`src/rtl/sapu_pkg.sv`:
```
// sapu_pkg: shared SAP-U opcodes, one-hot T-state codes and control-word bit indices
package sapu_pkg;
    localparam int DATA_W = 8;
    localparam int NUM_T  = 6;

    localparam logic [3:0] OP_LDA = 4'h0;
    localparam logic [3:0] OP_ADD = 4'h1;
    localparam logic [3:0] OP_SUB = 4'h2;
    localparam logic [3:0] OP_JMP = 4'h3;
    localparam logic [3:0] OP_OUT = 4'hE;
    localparam logic [3:0] OP_HLT = 4'hF;

    localparam logic [NUM_T-1:0] T1 = 6'b000001;
    localparam logic [NUM_T-1:0] T2 = 6'b000010;
    localparam logic [NUM_T-1:0] T3 = 6'b000100;
    localparam logic [NUM_T-1:0] T4 = 6'b001000;
    localparam logic [NUM_T-1:0] T5 = 6'b010000;
    localparam logic [NUM_T-1:0] T6 = 6'b100000;

    // Control-word layout, also used by the top-level bus mux
    localparam int CW_PC_OUT    = 0;
    localparam int CW_PC_INC    = 1;
    localparam int CW_PC_LOAD   = 2;
    localparam int CW_LOAD_ADDR = 3;
    localparam int CW_OE        = 4;
    localparam int CW_LOAD_IR   = 5;
    localparam int CW_IR_OUT    = 6;
    localparam int CW_LOAD_A    = 7;
    localparam int CW_A_OUT     = 8;
    localparam int CW_LOAD_B    = 9;
    localparam int CW_ALU_OUT   = 10;
    localparam int CW_SUB       = 11;
    localparam int CW_LOAD_OUT  = 12;
    localparam int CW_W         = 13;
endpackage

```
`src/rtl/control_sequencer_if.sv`:
```
// control_sequencer_if: bus input, prog mode and control-word outputs of the sequencer
interface control_sequencer_if;
    import sapu_pkg::*;
    logic              prog_mode;
    logic [DATA_W-1:0] bus_in;
    logic [DATA_W-1:0] ir_bus_out;
    logic [3:0]        opcode;
    logic [NUM_T-1:0]  tstate;
    logic pc_out, pc_inc, pc_load, load_addr_reg, output_enable, load_ir, ir_out;
    logic load_a, a_out, load_b, alu_out, sub, load_out, halt;

    modport master (
        input  prog_mode, bus_in,
        output ir_bus_out, opcode, tstate, pc_out, pc_inc, pc_load, load_addr_reg,
               output_enable, load_ir, ir_out, load_a, a_out, load_b, alu_out, sub,
               load_out, halt
    );

    modport slave (
        output prog_mode, bus_in,
        input  ir_bus_out, opcode, tstate, pc_out, pc_inc, pc_load, load_addr_reg,
               output_enable, load_ir, ir_out, load_a, a_out, load_b, alu_out, sub,
               load_out, halt
    );
endinterface

```
`src/rtl/tstate_ring.sv`:
```
// tstate_ring: one-hot T1..T6 ring counter with hold, clear-to-T1 and illegal-code recovery
module tstate_ring
    import sapu_pkg::*;
(
    input  logic             clk,
    input  logic             clr_n,
    input  logic             hold,
    input  logic             clear,
    output logic [NUM_T-1:0] t
);
    // Rotate one position per cycle; reset, clear or a non-one-hot code restart at T1
    always_ff @(posedge clk)
        t <= (!clr_n || clear || !$onehot(t)) ? T1 : hold ? t : {t[NUM_T-2:0], t[NUM_T-1]};
endmodule

```
`src/rtl/control_sequencer.sv`:
```
// control_sequencer: SAP-U instruction register, T-state sequencer and control-word decode.
// Define SAPU_JMP_EN to decode opcode 4'h3 as JMP; otherwise it is a NOP and pc_load stays 0.
module control_sequencer
    import sapu_pkg::*;
(
    input  logic clk,
    input  logic clr_n,
    control_sequencer_if.master bus
);
    logic [DATA_W-1:0] ir;
    logic              halt;
    logic [NUM_T-1:0]  t;
    logic [CW_W-1:0]   cw;
    logic [3:0]        op;

    assign op = ir[DATA_W-1 -: 4];

    // Halt freezes the ring at T4 and takes priority over programming mode
    tstate_ring u_ring (
        .clk   (clk),
        .clr_n (clr_n),
        .hold  (halt),
        .clear (bus.prog_mode && !halt),
        .t     (t)
    );

    // IR captures the fetched word at the end of T3; a fetched HLT raises halt on T4 entry
    always_ff @(posedge clk) begin
        if (!clr_n) begin
            ir   <= '0;
            halt <= 1'b0;
        end else begin
            if (cw[CW_LOAD_IR]) ir <= bus.bus_in;
            if (cw[CW_LOAD_IR] && bus.bus_in[DATA_W-1 -: 4] == OP_HLT) halt <= 1'b1;
        end
    end

    // Decode {opcode, tstate}; programming mode and halt silence every control
    always_comb begin
        cw = '0;
        if (!bus.prog_mode && !halt) begin
            case (t)
                T1: begin cw[CW_PC_OUT] = 1'b1; cw[CW_LOAD_ADDR] = 1'b1; end
                T2: cw[CW_PC_INC] = 1'b1;
                T3: begin cw[CW_OE] = 1'b1; cw[CW_LOAD_IR] = 1'b1; end
                T4: case (op)
                    OP_LDA, OP_ADD, OP_SUB: begin cw[CW_IR_OUT] = 1'b1; cw[CW_LOAD_ADDR] = 1'b1; end
`ifdef SAPU_JMP_EN
                    OP_JMP: begin cw[CW_IR_OUT] = 1'b1; cw[CW_PC_LOAD] = 1'b1; end
`endif
                    OP_OUT: begin cw[CW_A_OUT] = 1'b1; cw[CW_LOAD_OUT] = 1'b1; end
                    default: ;
                endcase
                T5: case (op)
                    OP_LDA: begin cw[CW_OE] = 1'b1; cw[CW_LOAD_A] = 1'b1; end
                    OP_ADD, OP_SUB: begin cw[CW_OE] = 1'b1; cw[CW_LOAD_B] = 1'b1; end
                    default: ;
                endcase
                T6: begin
                    cw[CW_ALU_OUT] = op == OP_ADD || op == OP_SUB;
                    cw[CW_LOAD_A]  = op == OP_ADD || op == OP_SUB;
                    cw[CW_SUB]     = op == OP_SUB;
                end
                default: ;
            endcase
        end
    end

    assign bus.pc_out        = cw[CW_PC_OUT];
    assign bus.pc_inc        = cw[CW_PC_INC];
    assign bus.pc_load       = cw[CW_PC_LOAD];
    assign bus.load_addr_reg = cw[CW_LOAD_ADDR];
    assign bus.output_enable = cw[CW_OE];
    assign bus.load_ir       = cw[CW_LOAD_IR];
    assign bus.ir_out        = cw[CW_IR_OUT];
    assign bus.load_a        = cw[CW_LOAD_A];
    assign bus.a_out         = cw[CW_A_OUT];
    assign bus.load_b        = cw[CW_LOAD_B];
    assign bus.alu_out       = cw[CW_ALU_OUT];
    assign bus.sub           = cw[CW_SUB];
    assign bus.load_out      = cw[CW_LOAD_OUT];
    assign bus.halt          = halt;
    assign bus.tstate        = t;
    assign bus.opcode        = op;
    assign bus.ir_bus_out    = cw[CW_IR_OUT] ? {{(DATA_W-4){1'b0}}, ir[3:0]} : '0;
endmodule

```
`src/flat_wrapper.sv`:
```
// flat-port wrapper written by rule: the top's interface ports become plain ports
module control_sequencer_flat import sapu_pkg::*;
  (clk, clr_n, bus_prog_mode, bus_bus_in, bus_ir_bus_out, bus_opcode, bus_tstate, bus_pc_out, bus_pc_inc, bus_pc_load, bus_load_addr_reg, bus_output_enable, bus_load_ir, bus_ir_out, bus_load_a, bus_a_out, bus_load_b, bus_alu_out, bus_sub, bus_load_out, bus_halt);
  control_sequencer_if bus_i ();
  input  logic clk;
  input  logic clr_n;
  input wire logic [$bits(bus_i.prog_mode)-1:0] bus_prog_mode;
  input wire logic [$bits(bus_i.bus_in)-1:0] bus_bus_in;
  output wire logic [$bits(bus_i.ir_bus_out)-1:0] bus_ir_bus_out;
  output wire logic [$bits(bus_i.opcode)-1:0] bus_opcode;
  output wire logic [$bits(bus_i.tstate)-1:0] bus_tstate;
  output wire logic [$bits(bus_i.pc_out)-1:0] bus_pc_out;
  output wire logic [$bits(bus_i.pc_inc)-1:0] bus_pc_inc;
  output wire logic [$bits(bus_i.pc_load)-1:0] bus_pc_load;
  output wire logic [$bits(bus_i.load_addr_reg)-1:0] bus_load_addr_reg;
  output wire logic [$bits(bus_i.output_enable)-1:0] bus_output_enable;
  output wire logic [$bits(bus_i.load_ir)-1:0] bus_load_ir;
  output wire logic [$bits(bus_i.ir_out)-1:0] bus_ir_out;
  output wire logic [$bits(bus_i.load_a)-1:0] bus_load_a;
  output wire logic [$bits(bus_i.a_out)-1:0] bus_a_out;
  output wire logic [$bits(bus_i.load_b)-1:0] bus_load_b;
  output wire logic [$bits(bus_i.alu_out)-1:0] bus_alu_out;
  output wire logic [$bits(bus_i.sub)-1:0] bus_sub;
  output wire logic [$bits(bus_i.load_out)-1:0] bus_load_out;
  output wire logic [$bits(bus_i.halt)-1:0] bus_halt;
  assign bus_i.prog_mode = bus_prog_mode;
  assign bus_i.bus_in = bus_bus_in;
  assign bus_ir_bus_out = bus_i.ir_bus_out;
  assign bus_opcode = bus_i.opcode;
  assign bus_tstate = bus_i.tstate;
  assign bus_pc_out = bus_i.pc_out;
  assign bus_pc_inc = bus_i.pc_inc;
  assign bus_pc_load = bus_i.pc_load;
  assign bus_load_addr_reg = bus_i.load_addr_reg;
  assign bus_output_enable = bus_i.output_enable;
  assign bus_load_ir = bus_i.load_ir;
  assign bus_ir_out = bus_i.ir_out;
  assign bus_load_a = bus_i.load_a;
  assign bus_a_out = bus_i.a_out;
  assign bus_load_b = bus_i.load_b;
  assign bus_alu_out = bus_i.alu_out;
  assign bus_sub = bus_i.sub;
  assign bus_load_out = bus_i.load_out;
  assign bus_halt = bus_i.halt;
  control_sequencer u_core (.clk(clk), .clr_n(clr_n), .bus(bus_i));
endmodule
```
`config.mk`:
```
export PLATFORM = ihp-sg13g2
export DESIGN_NAME = control_sequencer_flat
export DESIGN_NICKNAME = d
export VERILOG_FILES = /design/src/rtl/sapu_pkg.sv /design/src/rtl/control_sequencer_if.sv /design/src/rtl/tstate_ring.sv /design/src/rtl/control_sequencer.sv /design/src/flat_wrapper.sv
export SDC_FILE = /design/constraint.sdc
export NUM_CORES = 1
export LEC_CHECK = 0
export ABC_AREA = 1
export CAP_MARGIN = 30
export CORE_AREA = 22 22 85 88
export DETAILED_ROUTE_END_ITERATION = 10
export DIE_AREA = 0 0 107 110
export DONT_BUFFER_PORTS = 1
export PLACE_DENSITY = 0.74
export SLEW_MARGIN = 25
export SYNTH_ARGS = -nofsm -noshare
export SYNTH_HDL_FRONTEND = slang
export SYNTH_SLANG_ARGS = --single-unit
```
`constraint.sdc`:
```
create_clock -name clk -period 1 [get_ports clk]
set_input_delay 0.2 -clock clk [delete_from_list [all_inputs] [get_ports clk]]
set_output_delay 0.2 -clock clk [all_outputs]
set_load 0.05 [all_outputs]
```
==> results of run 1 <==
==> synthesized netlist by cell type, types with 2 or more instances <==
library cell / n
sg13g2_a21oi_1: 3
sg13g2_buf_1: 11
sg13g2_dfrbpq_1: 15
sg13g2_inv_1: 15
sg13g2_nand2_1: 18
sg13g2_nand2b_1: 4
sg13g2_nand3_1: 8
sg13g2_nand4_1: 2
sg13g2_nor2_1: 21
sg13g2_nor2b_1: 9
sg13g2_nor3_1: 12
sg13g2_nor4_1: 2
sg13g2_o21ai_1: 7
sg13g2_xor2_1: 2
==> routing by layer <==
layer | wire length (um) | track usage [%] | part of all wire, % | vias up
Metal1 | - | - | - | 576
Metal2 | 2770 | 15.3 | 57 | 472
Metal3 | 1770 | 7.52 | 37 | 48
Metal4 | 283 | 0.163 | 5.9 | 2
Metal5 | 17 | 0 | 0.35 | -
==> layout make-up <==
class	count	area (um^2)	area share, %
multi-input cells	95	1040	35.2
clock buffers	7	59.9	2.03
tie cells	20	145	4.92
flip-flops and latches	15	749	25.4
repair buffers	60	838	28.4
inverters	17	116	3.93
clock inverters	1	5.44	0.184
==> path summary, 6_finish.rpt <==
path | slack [ps] | startpoint | endpoint
setup reg to reg | -80 | u_core.bus.halt | u_core.ir[6]
hold / removal | 130 | bus_bus_in[5] | u_core.ir[5]
hold reg to reg | 320 | u_core.ir[2] | u_core.ir[2]
setup / recovery | -300 | u_core.u_ring.t[2] | bus_output_enable
==> report_power, final <==
part           internal (mW)  switching, mW
sequential             0.823        0.00897
clock                  0.124          0.147
combinational         0.0973          0.146
==> cells by family (layout without fill, tap and decap cells) <==
logic type	count (synthesis)	after routing	share of synthesized area [%]
AOI/OAI and AO/OA	10	10	5.11
buffers and inverters	28	85	10.5
other	2	20	0.817
DFF	15	15	41.4
and+or+nand+nor	82	82	39.7
xor gates and xnor gates	3	3	2.45
==> per-stage QoR <==
step	total power, mW	cells	setup slack, ps	hold slack (ps)	utilization [%]
global route	1.40	215	-373	95.8	73.1
finish	1.35	215	-299	126	73.1
detailed placement	1.05	201	-95.3	298	64.0
global placement	1.05	201	-79.3	294	64.0
CTS	1.33	210	-285	104	67.1
floorplan	0.980	158	-408	281	-
==> layout by cell type, fill, tap and decap left out, types with 8 or more instances in the layout <==
| master | netlist | final |
|---|---|---|
| sg13g2_buf_1 | 11 | 32 |
| sg13g2_buf_2 | 0 | 13 |
| sg13g2_buf_8 | 0 | 15 |
| sg13g2_dfrbpq_2 | 0 | 8 |
| sg13g2_inv_1 | 15 | 11 |
| sg13g2_nand2_1 | 18 | 13 |
| sg13g2_nand3_1 | 8 | 8 |
| sg13g2_nor2_1 | 21 | 8 |
| sg13g2_nor2_2 | 1 | 14 |
| sg13g2_nor3_2 | 1 | 12 |
| sg13g2_tiehi | 1 | 15 |
==> critical path, cell delays in order (launching register included) <==
cell and delay, ps:
sg13g2_dfrbpq_2 190, sg13g2_nor2_2 60, sg13g2_nand3_1 130, sg13g2_buf_1 120, sg13g2_nor3_2 100, sg13g2_nand2b_1 110, sg13g2_buf_1 100, sg13g2_nand2_2 110
==> state kept, by name, summed over array words and instances, names as in the netlist <==
name / count
u_core.ir: 8
u_core.u_ring.t: 6
u_core.bus.halt: 1
==> repair_timing <==
| action | CTS | global route |
|---|---|---|
| pin swaps | 7 | 12 |
| setup buffers | 1 | 7 |
| hold buffers | 0 | 0 |
| endpoints found under the setup margin | 31 | 31 |
| gates resized for setup | 13 | 30 |
==> results.md, run 1 <==
Final layout:
- The total number of nets in the final design is 225.
- The post-route netlist has 43.7% of its cells at a drive strength greater than 1.
- The number of fill cells in the layout is 192.
- The area growth from synthesis to layout is 66.2%.
- The finished layout cell area is 0.00295 mm^2.
- The number of antenna diodes in the final layout is 0.

Critical path:
- The number of cell instances on the worst register-to-register path is 10.
- STA puts the critical path data arrival time at 1100 ps.
- The startpoint type of the worst setup path is a register.
- The maximum fanout encountered on the critical timing path is 2.
- The kind of critical path is reg -> out.
- The worst setup path is captured at an output port.
- The required arrival time at the worst endpoint is 800 ps.

Synth:
- The count of mapped cells out of synthesis is 140.
- A synthesized cell averages 12.7 um^2.
- The sequential-to-total area share from yosys stat is 41.4%.
- Counting distinct cell types in the post-synthesis netlist gives 25.
- The biggest area contributor in the post-synthesis netlist is sg13g2_dfrbpq_1.
- By area the synthesized netlist is led by sg13g2_dfrbpq_1 (41%), sg13g2_nor2_1 (8.6%), sg13g2_nand2_1 (7.4%).
- For this run, the leading register cell type out of synthesis is sg13g2_dfrbpq_1.
- The proportion of netlist area held by the largest area contributor is 41.4%.
- In this run, synthesis produced a sequential element count of 15.
- For this run, the number of Yosys warnings is 1.
- The synthesized netlist occupies a cell area of 0.00178 mm^2.

Timing:
- At the pin with the least slew margin, the transition time is 258 ps.
- The max-fanout violation count is 0.
- For the final database, setup skew stands at 10.0 ps.
- The worst path in the final design needs a cycle of 1300 ps, including I/O delays and setup.
- The top achievable clock speed is 770 MHz.
- The final number of max-transition violations came to 0.
- The number of endpoints failing setup at the final stage is 30.
- The part of the cycle the worst path needs is 130%.
- The relative slew slack is 89.7%.
- After layout, the worst setup slack is -299 ps.
- Setup repair after global routing could not meet its margin everywhere.
- The hold violation total from the final report is 0.
- The sum of negative setup slack is -4620 ps.

Placement:
- The HPWL after detailed placement is 3690 um.
- At the end of routability-driven placement, the weighted congestion stood at 0.517.
- Buffers placed on the I/O ports in this run total 0.
- Summing all placed instances gives a cell area of 0.00259 mm^2.

Die:
- The number of rows created at floorplan is 17.
- The die area is 0.0118 mm^2.
- The die outline width is 107 um.
- The starting density of the core is 44.0%.
- The flow inserted 0 tap cells.
- The standard cell core area is 0.00404 mm^2.
- The I/O pin total is 43.
- The height of the die is 110 um.

Clocking:
- The depth of the CTS H-tree is 2.
- No sink is reached through more buffers than the 2 on the longest clock path.
- In this run the clock root is driven by a sg13g2_buf_2.
- The CTS tree is done.
- The insertion delay of the later-clocked pin in the worst-skew pair is 180 ps.
- The clock sink count is 15.
- Buffers inserted during clock tree synthesis total 5.
- Clock-pin slew was measured on the worst setup and hold paths at 60 ps.

Route:
- The number of nets with antenna violations after routing is 0.
- The routed wirelength normalized by instance count is 22.5 um.
- The first detailed-routing pass ran for 4 iterations.
- The routed via count divided by cell count is 5.11.
- The remaining design rule violation count is 0.
- The DRC violation total after the first TritonRoute iteration is 59.
- Summing over every cut layer, the via total after detailed routing is 1098.
- The final layout contains routed wiring with a total length of 4840 um.

Pwr:
- For this design the ratio of total power to cell area is 456 mW/mm^2.
- The worst-case IR drop observed on VDD is 7.33 mV.
- The analysis attributes to cell leakage a power of 93.4 nW.

GRT:
- Entering global routing, the biggest net connects 9 pins.
- The initial antenna violation count is 0.
- The first global-routing pass estimated 6960 um of wire.
- The total grt overflow is 0.
- The global-route usage over all layers is 5.53%.
- The via count of the first global-routing pass is 1074.

Run status:
- The run finished, with violations left.
- The checks that failed: setup timing.

Min path:
- The path class of the tightest hold or removal check is in -> reg.
- The cell count of the worst hold path is 2.

Flow run:
- The max-cap check violation count is 0.
Note: power is estimated with default switching activity, not from simulation.
==> run 2, diff against run 1 <==
--- a/config.mk
+++ b/config.mk
@@ -11,7 +11,6 @@
 export DETAILED_ROUTE_END_ITERATION = 10
 export DIE_AREA = 0 0 107 110
 export DONT_BUFFER_PORTS = 1
-export PLACE_DENSITY = 0.74
 export SLEW_MARGIN = 25
 export SYNTH_ARGS = -nofsm -noshare
 export SYNTH_HDL_FRONTEND = slang
==> run 2 against run 1 <==
Compared with the run above: the run still ends with setup timing unresolved; worst setup slack gained 29 ps; critical path type unchanged; final cell count grew 1.4%; worst hold slack lost 25 ps; clock power grew 3%; global-route usage grew 0.21 points; clock-buffer cell count is the same; largest cell class unchanged.
==> results.md, run 2 (synthesized netlist as in run 1, its figures left out) <==
Final layout:
- The finished cells cover 0.00295 mm^2.
- The number of antenna diodes in the final layout is 0.
- The growth of design area from synthesis to finish is 66.3%.
- The fraction of final layout cells sized beyond drive strength 1 is 44.5%.
- More flip-flops sit in one register than any other, and that register is u_core.ir.
- The number of flip-flops in the largest register is 8.
- In the final layout, the registers with the most flip-flops are u_core.ir (8), u_core.u_ring.t (6), u_core.bus.halt (1).
- The total number of nets in the final design is 228.
- Leaving out fill and tap cells, the most frequent cells in the layout are sg13g2_buf_1 (34), sg13g2_nor2_2 (19), sg13g2_buf_8 (17), sg13g2_buf_2 (15), sg13g2_tiehi (15).
- The library cell used most frequently in the layout, excluding fill and tap cells, is sg13g2_buf_1.

Pwr:
- VDD sags by at most 4.73 mV.
- The leakage power is 94.5 nW.
- Dividing total power by cell area gives a power density of 461 mW/mm^2.

Timing:
- Setup repair after global routing could not meet its margin everywhere.
- The slew of the pin with the lowest slew margin is 262 ps.
- The worst path uses 127% of the clock period.
- The final number of max-transition violations is 0.
- The routed design could run at a clock period as short as 1270 ps.
- The hold violation total from the final report is 0.
- The number of endpoints failing setup at the final stage is 31.
- Headroom to the max-slew limit came out at 89.6%.
- The max-fanout violation count is 0.
- The top achievable clock speed is 787 MHz.
- Setup slack on the critical path of the routed design comes to -271 ps.
- Across the routed clock network, the largest skew measured is 8.35 ps.

Route:
- The routed via count divided by cell count is 5.20.
- Summed over all nets, wire length on Metal4 after detailed routing comes to 174 um.
- The routed design has 4920 um of wire.
- The Metal2 routed wirelength after detailed routing is 2700 um.
- After detailed routing, the number of remaining DRC violations is 0.
- The number of iterations in the first detailed-routing pass is 4.
- After detailed routing, the average wire length per cell comes to 22.6 um.
- After detailed routing, the Metal3 layer carries 2040 um of wire.
- The number of nets with antenna violations after routing is 0.
- Summing over every cut layer, the via total after detailed routing is 1133.
- The DRC violation total after the first TritonRoute iteration is 56.

Clocking:
- In this run the number of H-tree levels came out at 2.
- The number of buffers added by the clock tree synthesis step is 5.
- The CTS tree is done.
- For this design, the sink count on the clock tree is 15.
- The maximum number of buffers from clock root to sink is 2.
- The clock-pin slew on the worst setup and hold paths is 50 ps.
- The root buffer cell is sg13g2_buf_2.
- Clock latency on the worst-skew pair, taken at its later pin, is 190 ps.

Min path:
- The worst min-delay path class is in -> reg.

Die:
- The die outline width is 107 um.
- The floorplan step defined a core boundary enclosing 0.00404 mm^2.
- The height of the die is 110 um.
- The number of rows created at floorplan is 17.
- The die area is 0.0118 mm^2.
- Pin placement for this block handled 43 I/O pins.
- Once the floorplan was initialized, standard cells occupied 44.0% of the core.
- The design received a total of 0 well taps at floorplan.

GRT:
- The global-route wire length before repair is 7190 um.
- The initial antenna violation count is 0.
- The via count of the first global-routing pass is 1087.
- Entering global routing, the biggest net connects 9 pins.
- The total grt overflow is 0.
- The global-route usage over all layers is 5.73%.

Flow run:
- Across the run, the number of max-cap violations was 0.

Critical path:
- Data on the critical path arrives at its endpoint at 1070 ps.
- The kind of critical path is reg -> out.
- Of all nets on the critical path, the largest fanout is 2.
- STA classifies the critical path endpoint as an output port.
- The worst setup path is launched from a register.
- STA puts the critical path data required time at 800 ps.

Placement:
- The final HPWL from detailed placement is 3770 um.
- Port buffering added 0 buffers.
- Routability-driven placement finished with a final weighted congestion of 0.539.
- OpenSTA, run right after detailed placement, puts the worst setup slack at -106 ps.
- Once placement finished, the instance area stood at 0.00261 mm^2.

Run status:
- The final reports fail on setup timing.
- The flow ran to the end, but the final reports show violations.
[run 2: changes by cell type in the layout (fill, tap and decap cells not counted), moves of 2 or more]
| cell | previous run | this run |
|---|---|---|
| sg13g2_buf_1 | 32 | 34 |
| sg13g2_buf_2 | 13 | 15 |
| sg13g2_buf_4 | 4 | 2 |
| sg13g2_buf_8 | 15 | 17 |
| sg13g2_nor2_1 | 8 | 3 |
| sg13g2_nor2_2 | 14 | 19 |
| sg13g2_nor3_1 | 1 | 4 |
| sg13g2_nor3_2 | 12 | 9 |
[run 2: worst max-delay path: stages (launching register included)]
cell,delay [ps]
sg13g2_dfrbpq_2,200
sg13g2_nor2_2,50
sg13g2_nand3_1,100
sg13g2_buf_1,90
sg13g2_nand2b_2,120
sg13g2_nor3_2,110
sg13g2_nand2b_1,110
sg13g2_buf_8,90
[run 2: power by group]
part           internal [mW]  switching (mW)
Clock                  0.124           0.156
Combinational          0.100           0.153
Sequential             0.822         0.00631
[run 2: timing repair]
item                       in CTS  in global routing
hold buffers                    0                  0
setup buffers                   3                  8
resized for setup              13                 34
setup endpoints to repair      31                 32
pin swaps                       5                 11
[run 2: final timing paths]
kind / start / endpoint / slack, ps / cells after the start
setup / recovery: u_core.bus.halt / bus_load_addr_reg / -270 / 7
hold / removal: clr_n / u_core.bus.halt / 100 / 2
setup reg to reg: u_core.bus.halt / u_core.ir[0] / -130 / 9
hold reg to reg: u_core.ir[3] / u_core.ir[3] / 310 / 2
[run 2: per-layer routing]
| metal | GRT usage, % | share of wire (%) |
|---|---|---|
| Metal3 | 8.38 | 42 |
| Metal4 | 0 | 3.5 |
| Metal2 | 15.3 | 55 |
| Metal5 | 0 | 0 |
[run 2: layout make-up]
cell class / instances / area [um^2]
Tie cell: 20 / 145
Sequential cell: 15 / 749
Inverter: 17 / 116
Clock buffer: 7 / 59.9
Timing Repair Buffer: 63 / 844
Multi-Input combinational cell: 95 / 1030
Clock inverter: 1 / 5.44
Fill cell: 186 / 1090
[run 2: per-stage QoR]
| stage | setup TNS [ps] | total power, mW | utilization, % | hold slack, ps | std cells |
|---|---|---|---|---|---|
| 2_1_floorplan | -4510 | 0.980 | - | 281 | 158 |
| 3_3_place_gp | -812 | 1.05 | 64.5 | 291 | 200 |
| 3_5_place_dp | -1890 | 1.05 | 64.5 | 293 | 200 |
| 4_1_cts | -4890 | 1.34 | 68.2 | 97.4 | 211 |
| 5_1_grt | -8000 | 1.40 | 73.1 | 81.1 | 218 |
| 6_report | -5510 | 1.36 | 73.1 | 101 | 218 |
==> run 3, diff against run 2 <==
--- a/config.mk
+++ b/config.mk
@@ -11,6 +11,7 @@
 export DETAILED_ROUTE_END_ITERATION = 10
 export DIE_AREA = 0 0 107 110
 export DONT_BUFFER_PORTS = 1
+export REMOVE_ABC_BUFFERS = 1
 export SLEW_MARGIN = 25
 export SYNTH_ARGS = -nofsm -noshare
 export SYNTH_HDL_FRONTEND = slang
==> run 3 against run 2 <==
Compared with the run above: global-route usage up 0.28 points; non-clock buffer count up 1; critical path depth unchanged; critical path type unchanged; die area unchanged; utilization up 2.2 points; final cell count down 0.46%; sequential cell count unchanged; final area up 3.1%; power down 3.5%; the flow still finishes with violations (setup timing).
==> results.md, run 3 (synthesized netlist as in run 1, its figures left out) <==
Route:
- The routed wire length is 5110 um.
- The detail route stage leaves a number of antenna-violating nets equal to 0.
- The uppermost signal routing layer after detailed routing is Metal4.
- The DRC violation total after the first TritonRoute iteration is 95.
- The remaining design rule violation count is 0.
- The Metal3 layer wire length in the routed design is 1750 um.
- The routed wirelength normalized by instance count is 23.5 um.
- The number of iterations in the first detailed-routing pass is 4.
- Detailed routing placed a total of 236 um of wire on Metal4.
- The routed via count divided by cell count is 5.15.
- The Metal2 routed wirelength after detailed routing is 3120 um.
- Summing over every cut layer, the via total after detailed routing is 1117.

Clocking:
- The number of buffers added by the clock tree synthesis step is 5.
- The clock sink count is 15.
- For the worst-skew pair, the clock arrives at the later sink with an insertion delay of 190 ps.
- TritonCTS built the clock tree.
- The maximum number of buffers from clock root to sink is 2.
- CTS placed an instance of sg13g2_buf_2 at the clock tree root.
- The number of hold buffers added after cts is 0.
- CTS built an H-tree with a depth of 2.
- Clock-pin slew was measured on the worst setup and hold paths at 50 ps.

Placement:
- The final estimated routing congestion in global placement is 0.529.
- The count of input and output buffers is 0.
- The final HPWL from detailed placement is 3710 um.

Final layout:
- The total number of nets in the final design is 229.
- The storage element area is 740 um^2.
- In the final layout, the registers with the most flip-flops are u_core.ir (8), u_core.u_ring.t (6), u_core.bus.halt (1).
- Counting the fill cells in the layout gives 172.
- The area occupied by multi-input gates is 0.00101 mm^2.
- The post-route netlist has 38.2% of its cells at a drive strength greater than 1.
- The register with the most flip-flops is u_core.ir.
- The number of flip-flops in the largest register is 8.
- The growth of design area from synthesis to finish is 71.4%.
- The commonest non-fill, non-tap cell in the layout is sg13g2_buf_1.
- Leaving out fill and tap cells, the most frequent cells in the layout are sg13g2_buf_1 (30), sg13g2_buf_8 (20), sg13g2_nand2_1 (15), sg13g2_tiehi (15), sg13g2_inv_1 (14).
- The repair_antennas step left the layout with diodes totalling 0.

Pwr:
- The share of total power dissipated in the clock network is 18.2%.
- The relative contribution of sequential cells to total power is 63.0%.
- Internal power comes to 1.02 mW.
- For this design the total switching power over the nets is 0.294 mW.
- Of the total power, the share spent switching nets is 22.4%.
- The power consumption is 1.31 mW.
- Across the VDD grid, the largest voltage drop is 3.35 mV.
- Power spread over the standard cell area amounts to 432 mW/mm^2.
- The combinational share of power is 18.8%.
- In this run the static leakage power is 93.7 nW.

Timing:
- Setup repair after global routing could not meet its margin everywhere.
- The hold violation total from the final report is 0.
- The post-route minimum period is 1290 ps.
- The number of endpoints failing setup at the final stage is 31.
- The max-fanout violation count is 0.
- The part of the cycle the worst path needs is 129%.
- The final number of max-transition violations is 0.
- The slew of the pin with the lowest slew margin is 250 ps.
- The top achievable clock speed is 774 MHz.
- The worst pin sits at a relative slew slack of 90.0%.
- Across all setup checks in the final design, the least slack found is -293 ps.
- The sum of negative setup slack is -5880 ps.
- Clock skew on the completed layout was measured at 5.55 ps.

Critical path:
- STA puts the critical path data arrival time at 1090 ps.
- For the worst flop-to-flop path, the logic depth is 11.
- The required arrival time at the worst endpoint is 800 ps.
- The endpoint identified for the worst register-to-register timing path is u_core.ir[5].
- Setup slack on the worst reg-to-reg path comes out at -190 ps.
- The worst setup path is of the reg -> out kind.
- The maximum fanout encountered on the critical timing path is 6.
- The kind of end point of the critical path is an output port.
- STA classifies the critical path startpoint as a register.
- The beginning of the worst register-to-register path is u_core.bus.halt.
- The critical path starts at u_core.bus.halt.

Run status:
- The run finished, with violations left.
- The checks that failed: setup timing.

GRT:
- The via count of the first global-routing pass is 1091.
- The initial antenna violation count is 0.
- The first global-routing pass estimated 7340 um of wire.
- For this run the aggregate overflow at the end of global routing stands at 0.
- The largest net degree at the start of global routing is 9.
- The global-route usage over all layers is 6.01%.

Min path:
- The min-delay analysis places its worst path in the category in -> reg.
- The worst hold path was traced through 2 stages.
- The worst hold path terminates at u_core.ir[7].
- The startpoint of the worst hold path is bus_bus_in[7].

Flow run:
- Max-cap violations in this run came to 0.

Die:
- The height of the die is 110 um.
- 43 I/O pins were placed.
- Once the floorplan was initialized, standard cells occupied 44.0% of the core.
- The floorplan step defined a die boundary enclosing 0.0118 mm^2.
- Across the placement rows, the number of tap cells is 0.
- The number of rows created at floorplan is 17.
- In this run the standard cell core region covers 0.00404 mm^2.
- From left edge to right edge, the die measures 107 um.
run 3: cell types whose count changed in the layout (fill, tap and decap cells not counted), sizes merged:
cell	previous run	this run
buf	70	69
run 3: stage by stage:
step	hold slack, ps	std cells	utilization [%]	setup WS [ps]	area [um^2]
2_1_floorplan	283	147	-	-766	1830
3_3_place_gp	293	207	61.8	-75.3	2500
3_5_place_dp	304	207	61.8	-130	2500
4_1_cts	108	216	71.4	-294	2880
5_1_grt	111	217	75.3	-377	3040
6_report	132	217	75.3	-293	3040
run 3: cell type report:
cell class | instances | area share, %
clock buffer | 5 | 1.49
clock inverter | 1 | 0.179
inverter | 17 | 3.64
multi-input combinational | 95 | 33.3
sequential | 15 | 24.3
tie | 20 | 4.77
timing repair buffer | 64 | 32.3
run 3: power groups by stage:
stage                     Sequential [mW]  Combinational, mW  Clock [mW]
final                               0.828              0.247       0.239
after floorplan                     0.861              0.107           0
after global placement              0.836              0.211           0
after global routing                0.826              0.263       0.282
after CTS                           0.827              0.235       0.256
after detailed placement            0.836              0.216           0
run 3: timing repair:
item	CTS	global route
pin swaps	9	9
gates resized for setup	48	24
endpoints found under the setup margin	33	34
setup buffers	3	2
run 3: critical path: stages, from the launching register on:
cell             delay, ps
sg13g2_dfrbpq_1        190
sg13g2_nor2_2           70
sg13g2_nand3_1         120
sg13g2_nor3_2          100
sg13g2_nand4_1         120
sg13g2_buf_4           130
sg13g2_nor2b_2          70
sg13g2_buf_8           100
run 3: worst max path at each step:
| stage | to | cells after the start |
|---|---|---|
| CTS | bus_ir_bus_out[0] | 7 |
| global placement | bus_load_b | 6 |
| finish | bus_ir_bus_out[1] | 7 |
| global route | bus_ir_bus_out[2] | 7 |
| floorplan | bus_load_addr_reg | 5 |
| detailed placement | u_core.ir[4] | 8 |
run 3: per-layer routing:
metal / GRT usage [%] / up-vias
Metal1: - / 583
Metal2: 17.8 / 480
Metal3: 7.42 / 54
Metal4: 0 / 0
Metal5: 0 / -
